### src/rtl/bus_arb_pkg.sv
// Shared definitions for the bus arbiters: policy encodings and the FSM state type.
package bus_arb_pkg;

  localparam int unsigned ARB_MODE_FIXED = 0;
  localparam int unsigned ARB_MODE_RR    = 1;

  typedef enum logic {
    IDLE = 1'b0,
    BUSY = 1'b1
  } arb_state_t;

endpackage

### src/rtl/arb_rr_picker.sv
// Combinational winner selection from a request vector.
// Fixed priority takes the lowest index; round-robin scans upward from last_owner+1.
module arb_rr_picker
  import bus_arb_pkg::*;
#(
  parameter int unsigned NUM_MASTERS = 4,
  parameter int unsigned MODE        = ARB_MODE_FIXED,
  localparam int unsigned IDX_W      = $clog2(NUM_MASTERS)
) (
  input  logic [NUM_MASTERS-1:0] req,
  input  logic [IDX_W-1:0]       last_owner,
  output logic [IDX_W-1:0]       winner,
  output logic                   valid
);

  // One extra bit holds start+offset, which can reach 2*NUM_MASTERS-1 before the wrap.
  localparam int unsigned SUM_W = IDX_W + 1;

  logic [2*NUM_MASTERS-1:0] dbl;
  logic [SUM_W-1:0]         start;
  logic [SUM_W-1:0]         offset;
  logic [SUM_W-1:0]         sum;
  logic                     found;

  always_comb begin
    valid  = |req;
    winner = '0;
    dbl    = '0;
    start  = '0;
    offset = '0;
    sum    = '0;
    found  = 1'b0;
    if (MODE == ARB_MODE_RR) begin
      // Duplicating req lets a linear scan from start cover the wrapped order without a modulo per bit.
      dbl   = {req, req};
      start = SUM_W'(last_owner) + SUM_W'(1);
      for (int unsigned i = 0; i < NUM_MASTERS; i++) begin
        if (!found && dbl[start + SUM_W'(i)]) begin
          found  = 1'b1;
          offset = SUM_W'(i);
        end
      end
      sum = start + offset;
      if (sum >= SUM_W'(NUM_MASTERS)) begin
        sum = sum - SUM_W'(NUM_MASTERS);
      end
      winner = sum[IDX_W-1:0];
    end else begin
      for (int unsigned i = 0; i < NUM_MASTERS; i++) begin
        if (!found && req[i]) begin
          found  = 1'b1;
          winner = IDX_W'(i);
        end
      end
    end
  end

endmodule

### src/rtl/bus_store_arbiter_n.sv
// N-master arbiter for the shared AXI write path: grants one master per write transaction,
// holds it until the B handshake, with optional grant parking and a hang watchdog.
module bus_store_arbiter_n
  import bus_arb_pkg::*;
#(
  parameter int unsigned NUM_MASTERS = 4,
  parameter int unsigned MODE        = ARB_MODE_FIXED,
  parameter int unsigned PARK        = 1,
  parameter int unsigned TIMEOUT     = 0,
  localparam int unsigned IDX_W      = $clog2(NUM_MASTERS)
) (
  input  logic                   clk,
  input  logic                   rst_n,
  input  logic [NUM_MASTERS-1:0] req,
  input  logic                   xfer_done,
  output logic [NUM_MASTERS-1:0] grant,
  output logic [IDX_W-1:0]       grant_idx,
  output logic                   busy,
  output logic                   timeout_err
);

  localparam logic [NUM_MASTERS-1:0] ONE = NUM_MASTERS'(1);

  arb_state_t       state;
  logic [IDX_W-1:0] last_owner;
  logic [IDX_W-1:0] pick_idx;
  logic             pick_valid;
  logic             wd_fire;

  arb_rr_picker #(
    .NUM_MASTERS (NUM_MASTERS),
    .MODE        (MODE)
  ) u_picker (
    .req        (req),
    .last_owner (last_owner),
    .winner     (pick_idx),
    .valid      (pick_valid)
  );

  if (TIMEOUT > 0) begin : g_wd
    localparam int unsigned CNT_W = $clog2(TIMEOUT + 1);
    logic [CNT_W-1:0] cnt;

    always_ff @(posedge clk) begin
      if (!rst_n) begin
        cnt <= '0;
      end else if (state == IDLE) begin
        cnt <= '0;
      end else if (!xfer_done && cnt != '1) begin
        cnt <= cnt + CNT_W'(1);
      end
    end

    // A completion in the same cycle takes precedence over the forced release.
    assign wd_fire = (state == BUSY) && !xfer_done && (cnt == CNT_W'(TIMEOUT - 1));
  end else begin : g_no_wd
    assign wd_fire = 1'b0;
  end

  always_ff @(posedge clk) begin
    if (!rst_n) begin
      state       <= IDLE;
      last_owner  <= '0;
      grant       <= (PARK != 0) ? ONE : '0;
      grant_idx   <= '0;
      busy        <= 1'b0;
      timeout_err <= 1'b0;
    end else begin
      timeout_err <= 1'b0;
      unique case (state)
        IDLE: begin
          if (pick_valid) begin
            state      <= BUSY;
            busy       <= 1'b1;
            grant      <= ONE << pick_idx;
            grant_idx  <= pick_idx;
            last_owner <= pick_idx;
          end else begin
            grant <= (PARK != 0) ? (ONE << last_owner) : '0;
          end
        end
        BUSY: begin
          if (xfer_done || wd_fire) begin
            state       <= IDLE;
            busy        <= 1'b0;
            timeout_err <= wd_fire;
            if (PARK == 0) begin
              grant <= '0;
            end
          end
        end
        default: begin
          state <= IDLE;
          busy  <= 1'b0;
        end
      endcase
    end
  end

endmodule

### config.mk
export PLATFORM = asap7
export DESIGN_NAME = bus_store_arbiter_n
export DESIGN_NICKNAME = d
export VERILOG_FILES = /design/src/rtl/bus_arb_pkg.sv /design/src/rtl/arb_rr_picker.sv /design/src/rtl/bus_store_arbiter_n.sv
export SDC_FILE = /design/constraint.sdc
export NUM_CORES = 1
export LEC_CHECK = 0
export ABC_AREA = 1
export BUFFER_PORTS_ARGS = -buffer_cell BUFx2_ASAP7_75t_R
export CAP_MARGIN = 10
export CORE_AREA = 1.2 1.2 5.3 5.5
export CORNER = WC
export CTS_BUF_LIST = BUFx4_ASAP7_75t_R BUFx8_ASAP7_75t_R
export CTS_CLUSTER_DIAMETER = 5
export CTS_CLUSTER_SIZE = 12
export DETAILED_ROUTE_END_ITERATION = 12
export DIE_AREA = 0 0 6.5 6.7
export PLACE_DENSITY = 0.68
export SYNTH_ARGS = -nofsm -noshare
export SYNTH_HDL_FRONTEND = slang
export SYNTH_HIERARCHICAL = 1
export SYNTH_MINIMUM_KEEP_SIZE = 0
export SYNTH_SLANG_ARGS = --single-unit
### constraint.sdc
# times in ps, capacitances in fF
create_clock -name clk -period 270 [get_ports clk]
set_input_delay 0 -clock clk [delete_from_list [all_inputs] [get_ports clk]]
set_output_delay 0 -clock clk [all_outputs]
set_load 3 [all_outputs]
[Yosys cells after proc, flatten, opt, wreduce, memory -nomap -nowiden]
Cells that the tools add are included.
Storage, ports and cells
  register bits after elaboration: 8
  input bits: 7
  output and inout bits: 8
Operators by class
  shift-type cells: 2
  bitwise operators: 1
  mux-type cells: 13
  reduce and logical (&&, ||, !) cells: 9
  equal/unequal tests: 2
Operator list (number)
  1-bit two-way mux: 8
  1-bit by 2-bit << shifter with 4-bit output, first input constant: 2
  2-bit two-way mux: 2
  4-bit two-way mux: 1
  2-bit inequality test, second input constant: 2
  1-bit one-hot mux with 2 select lines: 2
  2-bit AND reduction: 2
  4-bit OR reduction: 1
  1-bit logical AND: 3
  1-bit logical NOT: 3
  1-bit NOT: 1

[Depth between registers and ports, before layout]
Gate-level depths: netlist of the first run.
  depth after elaboration: 12
  depth in mapped cells: 8
  mapped depth without buffers: 8

[Cells and area by module]
Netlist of the first run, hierarchy kept.
By module, submodules not included
  bus_store_arbiter_n: area an instance 6.124 um^2, cells an instance 51, times used 1
  arb_rr_picker: area an instance 0.889 um^2, cells an instance 9, times used 1

[Least setup slack after synthesis of the first run]
No wires, ideal clock.
  kind: register to register
  start point: register last_owner[1]
  end point: register grant[1]
  slack: 30.2 ps
  arrival: 209.9 ps
  setup time: 30.0 ps
  clock period less this slack: 239.8 ps
  cell stages (with the launch flop): 7
  data required time: 240.0 ps
  cells stage by stage: DFFHQNx1 -> INVx8 -> NAND2x2 -> NAND2x2 -> INVx3 -> NAND2x1 -> AOI21x1
On the way
  cells in the longest elaborated chain, start to end: 2
RTL lines
  from (decl): RTL line bus_store_arbiter_n.sv:25  | logic [IDX_W-1:0] last_owner;
  from (signal assigned): RTL line bus_store_arbiter_n.sv:77  | last_owner <= pick_idx;
  1-bit by 2-bit << shifter with 4-bit output: RTL line bus_store_arbiter_n.sv:79  | grant <= (PARK != 0) ? (ONE << last_owner) : '0;
  4-bit two-way mux: RTL line bus_store_arbiter_n.sv:72  | if (pick_valid) begin
  to (signal assigned): RTL line bus_store_arbiter_n.sv:64  | grant <= (PARK != 0) ? ONE : '0;
  to (signal assigned): RTL line bus_store_arbiter_n.sv:75  | grant <= ONE << pick_idx;
  to (signal assigned): RTL line bus_store_arbiter_n.sv:79
  to (decl): RTL line bus_store_arbiter_n.sv:16  | output logic [NUM_MASTERS-1:0] grant,
Every way passes these cells.
A chain may end at the register's enable or synchronous reset.

[Worst setup path in the final report of the first run]
Ends and elaborated chain as after synthesis.

==> flow_metrics.tcl, run 1 <==
set metrics [dict create \
    grt_setup_unrepaired "no" \
    seqPwrFrac 0.422 \
    setup_viol 0 \
    drive_gt1_frac 0.481 \
    swShare 0.284 \
    clock-sinks 8 \
    diodes 0 \
    vias 493 \
    dpl.hpwl_um 88.1 \
    critical_path_class "flop to flop" \
    ys_ff_latch 8 \
    p_total_uw 73.9 \
    power_frac_clock 0.333 \
    arrival_ps 283 \
    worstSkewPairLatency_ps 65 \
    cts_buffers 3 \
    finalCritPeriodShare 0.880 \
    syn-num-nets 67 \
    drt-total-wl_um 107 \
    place_inst 102 \
    htree_levels 1 \
    grt_pass1_wl_um 197 \
    io_pins 15 \
    synth_cells 60 \
    grt.total_usage 0.0374 \
    seq_area_frac_synth 0.333 \
    area.growth.synth_to_final_pct 33.5 \
    finalSetupTns_ps 0 \
    fp-row-count 15 \
    wl_m4_um 7 \
    outcome "completed" \
    fin_area_sq_um 9.36 \
    core_area_sq_um 16.4 \
    first_iter_violations 2 \
    slowest_stage "DFFHQNx1" \
    vdd_drop_max_uv 1930 \
    drc 0 \
    max_cap_viol_count 0 \
    slowest_delay_ps 105 \
    power_leakage_nw 106 \
    die_h_um 6.70 \
    numPortBuffers 13 \
    ant_nets 0 \
    yosys_warnings 33 \
    critical_path.startpoint_type "flop" \
    required_ps 315 \
    synth_cell_types 17 \
    cts_hold_buf 4 \
    whs_ps 1.43 \
    cts_max_path_buffers 2 \
    die_x_um 6.50 \
    cts_setup_buffers 0 \
    wire_per_inst_um 0.982 \
    gp_congestion 0.450 \
    critPathBufInv 2 \
    min_period_ps 238 \
    skew_ps 1.78 \
    p_int_uw 52.8 \
    slew_violations 0 \
    clk_pin_slew_ps 19 \
    path_cells "INVx8, NAND2x2, NAND2x2, INVx3, NAND2x1, AOI21x1" \
    grt_overflow 0 \
    crit_top_cell "NAND2x2" \
    placed_area_sq_um 8.76 \
    cp_max_fo 3 \
    finalNonFillerCells 109 \
    start_util 0.428 \
    dieArea_sq_um 43.6 \
    post_cts_resized 0 \
    synth.cell_area_sq_um 7.01 \
    combPwrFrac 0.245 \
    vias_per_cell 4.52 \
    maxSlewHeadroom 0.671 \
    fmax_mhz 4210 \
    grt_pass1_vias 522 \
    cts_tree "built" \
    cellPowerDensity_nw_per_um2 7900 \
    grt_max_degree 9 \
    wl_m2_um 41 \
    worst_setup_path_end_kind "flop" \
    cp_top_family "flip-flops" \
    m3_length_um 47 \
    tightest_slew_ps 105 \
    cts_root_buffer "BUFx4" \
    netSwitchingPower_uw 21.0 \
    dr.pass1.iters 2 \
    nets 88 \
    hp-class "primary input to flop" \
    nFillCells 104 \
    syn_area_per_cell_sq_um 0.117 \
    hold_violations 0 \
]
==> registers in the layout, summed over array words and instances, names as in the netlist <==
signal,cells
grant,4
last_owner,2
busy,1
state,1
==> cell type report <==
cell class              count  area [sq um]  area share
flip-flops and latches      8          2.33       0.249
multi-input cells          34          3.62       0.386
clock buffers               3         0.306      0.0327
well taps                  30         0.875      0.0935
repair buffers             17          1.24       0.132
inverters                  16         0.948       0.101
tie cells                   1        0.0437     0.00467
==> routing by layer <==
layer,up-vias,share of wire,track usage
M1,214,-,-
M6,0,0,0
M4,11,0.065,0.0126
M3,18,0.44,0.0678
M7,-,0,0
M5,0,0.10,0.0391
M2,250,0.38,0.0674
==> final timing paths <==
| check | cells past startpoint | endpoint | slack (ps) | from |
|---|---|---|---|---|
| worst max-delay path | 6 | grant[1] | 32 | last_owner[1] |
| worst min-delay path | 6 | last_owner[1] | 1 | req[1] |
| worst max register to register | 6 | grant[1] | 32 | last_owner[1] |
| worst min register to register | 3 | grant[2] | 98 | grant[2] |
==> power groups by stage <==
| stage | Sequential, mW | Combinational [mW] | Clock [mW] |
|---|---|---|---|
| 2_1_floorplan | 0.0320 | 0.0132 | 0 |
| 3_3_place_gp | 0.0320 | 0.0175 | 0 |
| 3_5_place_dp | 0.0321 | 0.0175 | 0 |
| 4_1_cts | 0.0312 | 0.0183 | 0.0251 |
| 5_1_grt | 0.0313 | 0.0193 | 0.0268 |
| 6_report | 0.0312 | 0.0181 | 0.0246 |
==> cell families after synthesis <==
logic type | synth area share
other | 0.00624
AOI/OAI and AO/OA | 0.237
buffers and inverters | 0.146
DFF | 0.333
and+or+nand+nor | 0.279
==> worst min-delay path, stage by stage <==
cell and delay [ps]:
BUFx2 23, NOR2x2 15, INVx2 11, NOR2x2 12
INVx1 12, AOI21x1 13
==> cell usage after synthesis, drive strengths merged <==
master / count / area share
AND2: 1 / 0.012
OA21: 3 / 0.044
NOR2: 3 / 0.062
INV: 16 / 0.14
DFFHQN: 8 / 0.33
TIELO: 1 / 0.0062
NAND2: 15 / 0.20
AO21: 2 / 0.027
BUF: 1 / 0.010
OAI21: 1 / 0.017
AOI21: 9 / 0.15
==> layout by cell type (no fill, tap or decap) <==
| master | instances |
|---|---|
| AOI21x1 | 9 |
| INVx3 | 1 |
| NAND2x1 | 13 |
| BUFx4 | 3 |
| TIELOx1 | 1 |
| NOR2x2 | 3 |
| DFFHQNx1 | 8 |
| AO21x2 | 1 |
| INVx8 | 1 |
| OAI21x1 | 1 |
| INVx4 | 1 |
| INVx2 | 5 |
| AO21x1 | 1 |
| OA21x2 | 3 |
| INVx1 | 8 |
| AND2x2 | 1 |
| NAND2x2 | 2 |
| BUFx2 | 17 |
==> through the flow <==
stage                util  setup slack (ps)
floorplan               -              30.2
global placement    0.534              11.6
detailed placement  0.534              9.09
CTS                 0.571              32.3
global route        0.571              22.8
finish              0.571              32.3
Note: power is estimated with default switching activity, not from simulation.
==> run 2: changes to the inputs <==
BUFFER_PORTS_ARGS = not set   (was -buffer_cell BUFx2_ASAP7_75t_R)
DONT_BUFFER_PORTS = 1   (was not set)
HOLD_SLACK_MARGIN = 10.0   (was not set)
PLACE_DENSITY = 0.6   (was 0.68)
==> run 2 against run 1 <==
  * First-iteration DRC count rose to 8.0 times the previous value
  * Clock-buffer cell count unchanged
  * Clock power barely moved
  * Sequential share of layout area grew 0.39 points
  * Wire length is 1.9% higher
  * Sequential power is essentially flat
  * Worst hold slack better by 9.1 ps
  * Cell area decreased by 1.6%
  * Register-to-register slack got worse by 19 ps
==> flow_metrics.tcl, run 2 (synthesized netlist as in run 1, its figures left out) <==
set metrics [dict create \
    outcome "completed" \
    cts_tree "built" \
    wire_per_inst_um 1.02 \
    clock-sinks 8 \
    grt_overflow 0 \
    finalCritPeriodShare 0.950 \
    skew_ps 1.58 \
    maxSlewHeadroom 0.673 \
    htree_levels 1 \
    r2r_setup_slack_ps 13 \
    drive_gt1_frac 0.468 \
    ant_nets 0 \
    post_cts_resized 0 \
    gp_congestion 0.448 \
    cts_root_buffer "BUFx4" \
    critical_path.startpoint_type "flop" \
    slew_violations 0 \
    power_leakage_nw 103 \
    worst_setup_path_end_kind "flop" \
    vdd_drop_max_uv 2190 \
    largest_register_ffs 4 \
    first_iter_violations 16 \
    crit_start "last_owner[1]" \
    tightest_slew_ps 105 \
    top_register "grant" \
    grt_max_degree 9 \
    timing.rr.start "last_owner[1]" \
    clk_pin_slew_ps 19 \
    vias 482 \
    dieArea_sq_um 43.6 \
    critical_path_class "flop to flop" \
    grt.total_usage 0.0367 \
    start_util 0.428 \
    nets 86 \
    nFillCells 101 \
    reg.largest.list "grant x4, last_owner x2" \
    core_area_sq_um 16.4 \
    setup_viol 0 \
    cellPowerDensity_nw_per_um2 7960 \
    post-route-util 0.562 \
    cts_max_path_buffers 2 \
    grt_pass1_wl_um 195 \
    vias_per_cell 4.50 \
    die_x_um 6.50 \
    drc 0 \
    min_from "rst_n" \
    hold_violations 0 \
    grt_setup_unrepaired "no" \
    finalNonFillerCells 107 \
    mostFrequentLayoutCells "BUFx2 (15), NAND2x1 (13), AOI21x1 (9)" \
    hp-class "primary input to flop" \
    die_h_um 6.70 \
    diodes 0 \
    place_inst 90 \
    grt_pass1_vias 485 \
    required_ps 319 \
    fp-row-count 15 \
    io_pins 15 \
    dpl.hpwl_um 86.2 \
    cp_max_fo 3 \
    drt-total-wl_um 109 \
    fmax_mhz 3900 \
    worstSkewPairLatency_ps 65 \
    cts_buffers 3 \
    numPortBuffers 0 \
    dr.pass1.iters 2 \
    final_common_cell "BUFx2" \
    finalSetupTns_ps 0 \
    arrival_ps 306 \
    max_cap_viol_count 0 \
    min_period_ps 257 \
    p_total_uw 73.4 \
    area.growth.synth_to_final_pct 31.4 \
]
-- run 2: changes by cell type in the layout (fill, tap and decap cells not counted) --
cell	before	now
BUFx2	17	15
-- run 2: per-stage QoR --
stage	setup slack (ps)	hold slack, ps	cell area [sq um]
2_1_floorplan	30.2	0.540	7.01
3_3_place_gp	23.9	1.50	7.89
3_5_place_dp	24.0	1.75	7.89
4_1_cts	12.6	10.7	9.21
5_1_grt	6.32	12.3	9.21
6_report	13.4	10.5	9.21
-- run 2: worst paths after layout --
check,to,depth (start not counted)
setup reg to reg,grant[3],6
hold reg to reg,busy,2
hold / removal,grant[2],4
setup / recovery,grant[3],6
-- run 2: timing repair --
action                    in CTS  in global routing
hold endpoints to repair       8                  0
hold buffers                  14                  0
setup buffers                  0                  0
-- run 2: where the power goes --
group	internal (mW)	total, mW	switching (mW)	leakage (nW)
combinational	0.00705	0.0176	0.0105	75.1
sequential	0.0300	0.0312	0.00117	22.6
clock	0.0155	0.0246	0.00905	4.95
-- run 2: routing by layer --
metal / wire, um / global-route usage
M5: 9 / 0.0247
M2: 36 / 0.0675
M7: 0 / 0
M4: 13 / 0.0213
M3: 49 / 0.0686
M6: 0 / 0
-- run 2: layout make-up --
cell class	count	area, sq um	area share
clock buffers	3	0.306	0.0332
inverters	16	0.948	0.103
multi-input cells	34	3.62	0.392
flip-flops and latches	8	2.33	0.253
well taps	30	0.875	0.0949
tie cells	1	0.0437	0.00475
repair buffers	15	1.09	0.119
-- run 2: critical path: stages, from the launching register on --
cell and delay, ps:
DFFHQNx1 105, INVx8 25, NAND2x2 18, NAND2x2 25, NAND2x1 20, AOI21x1 18
BUFx2 29
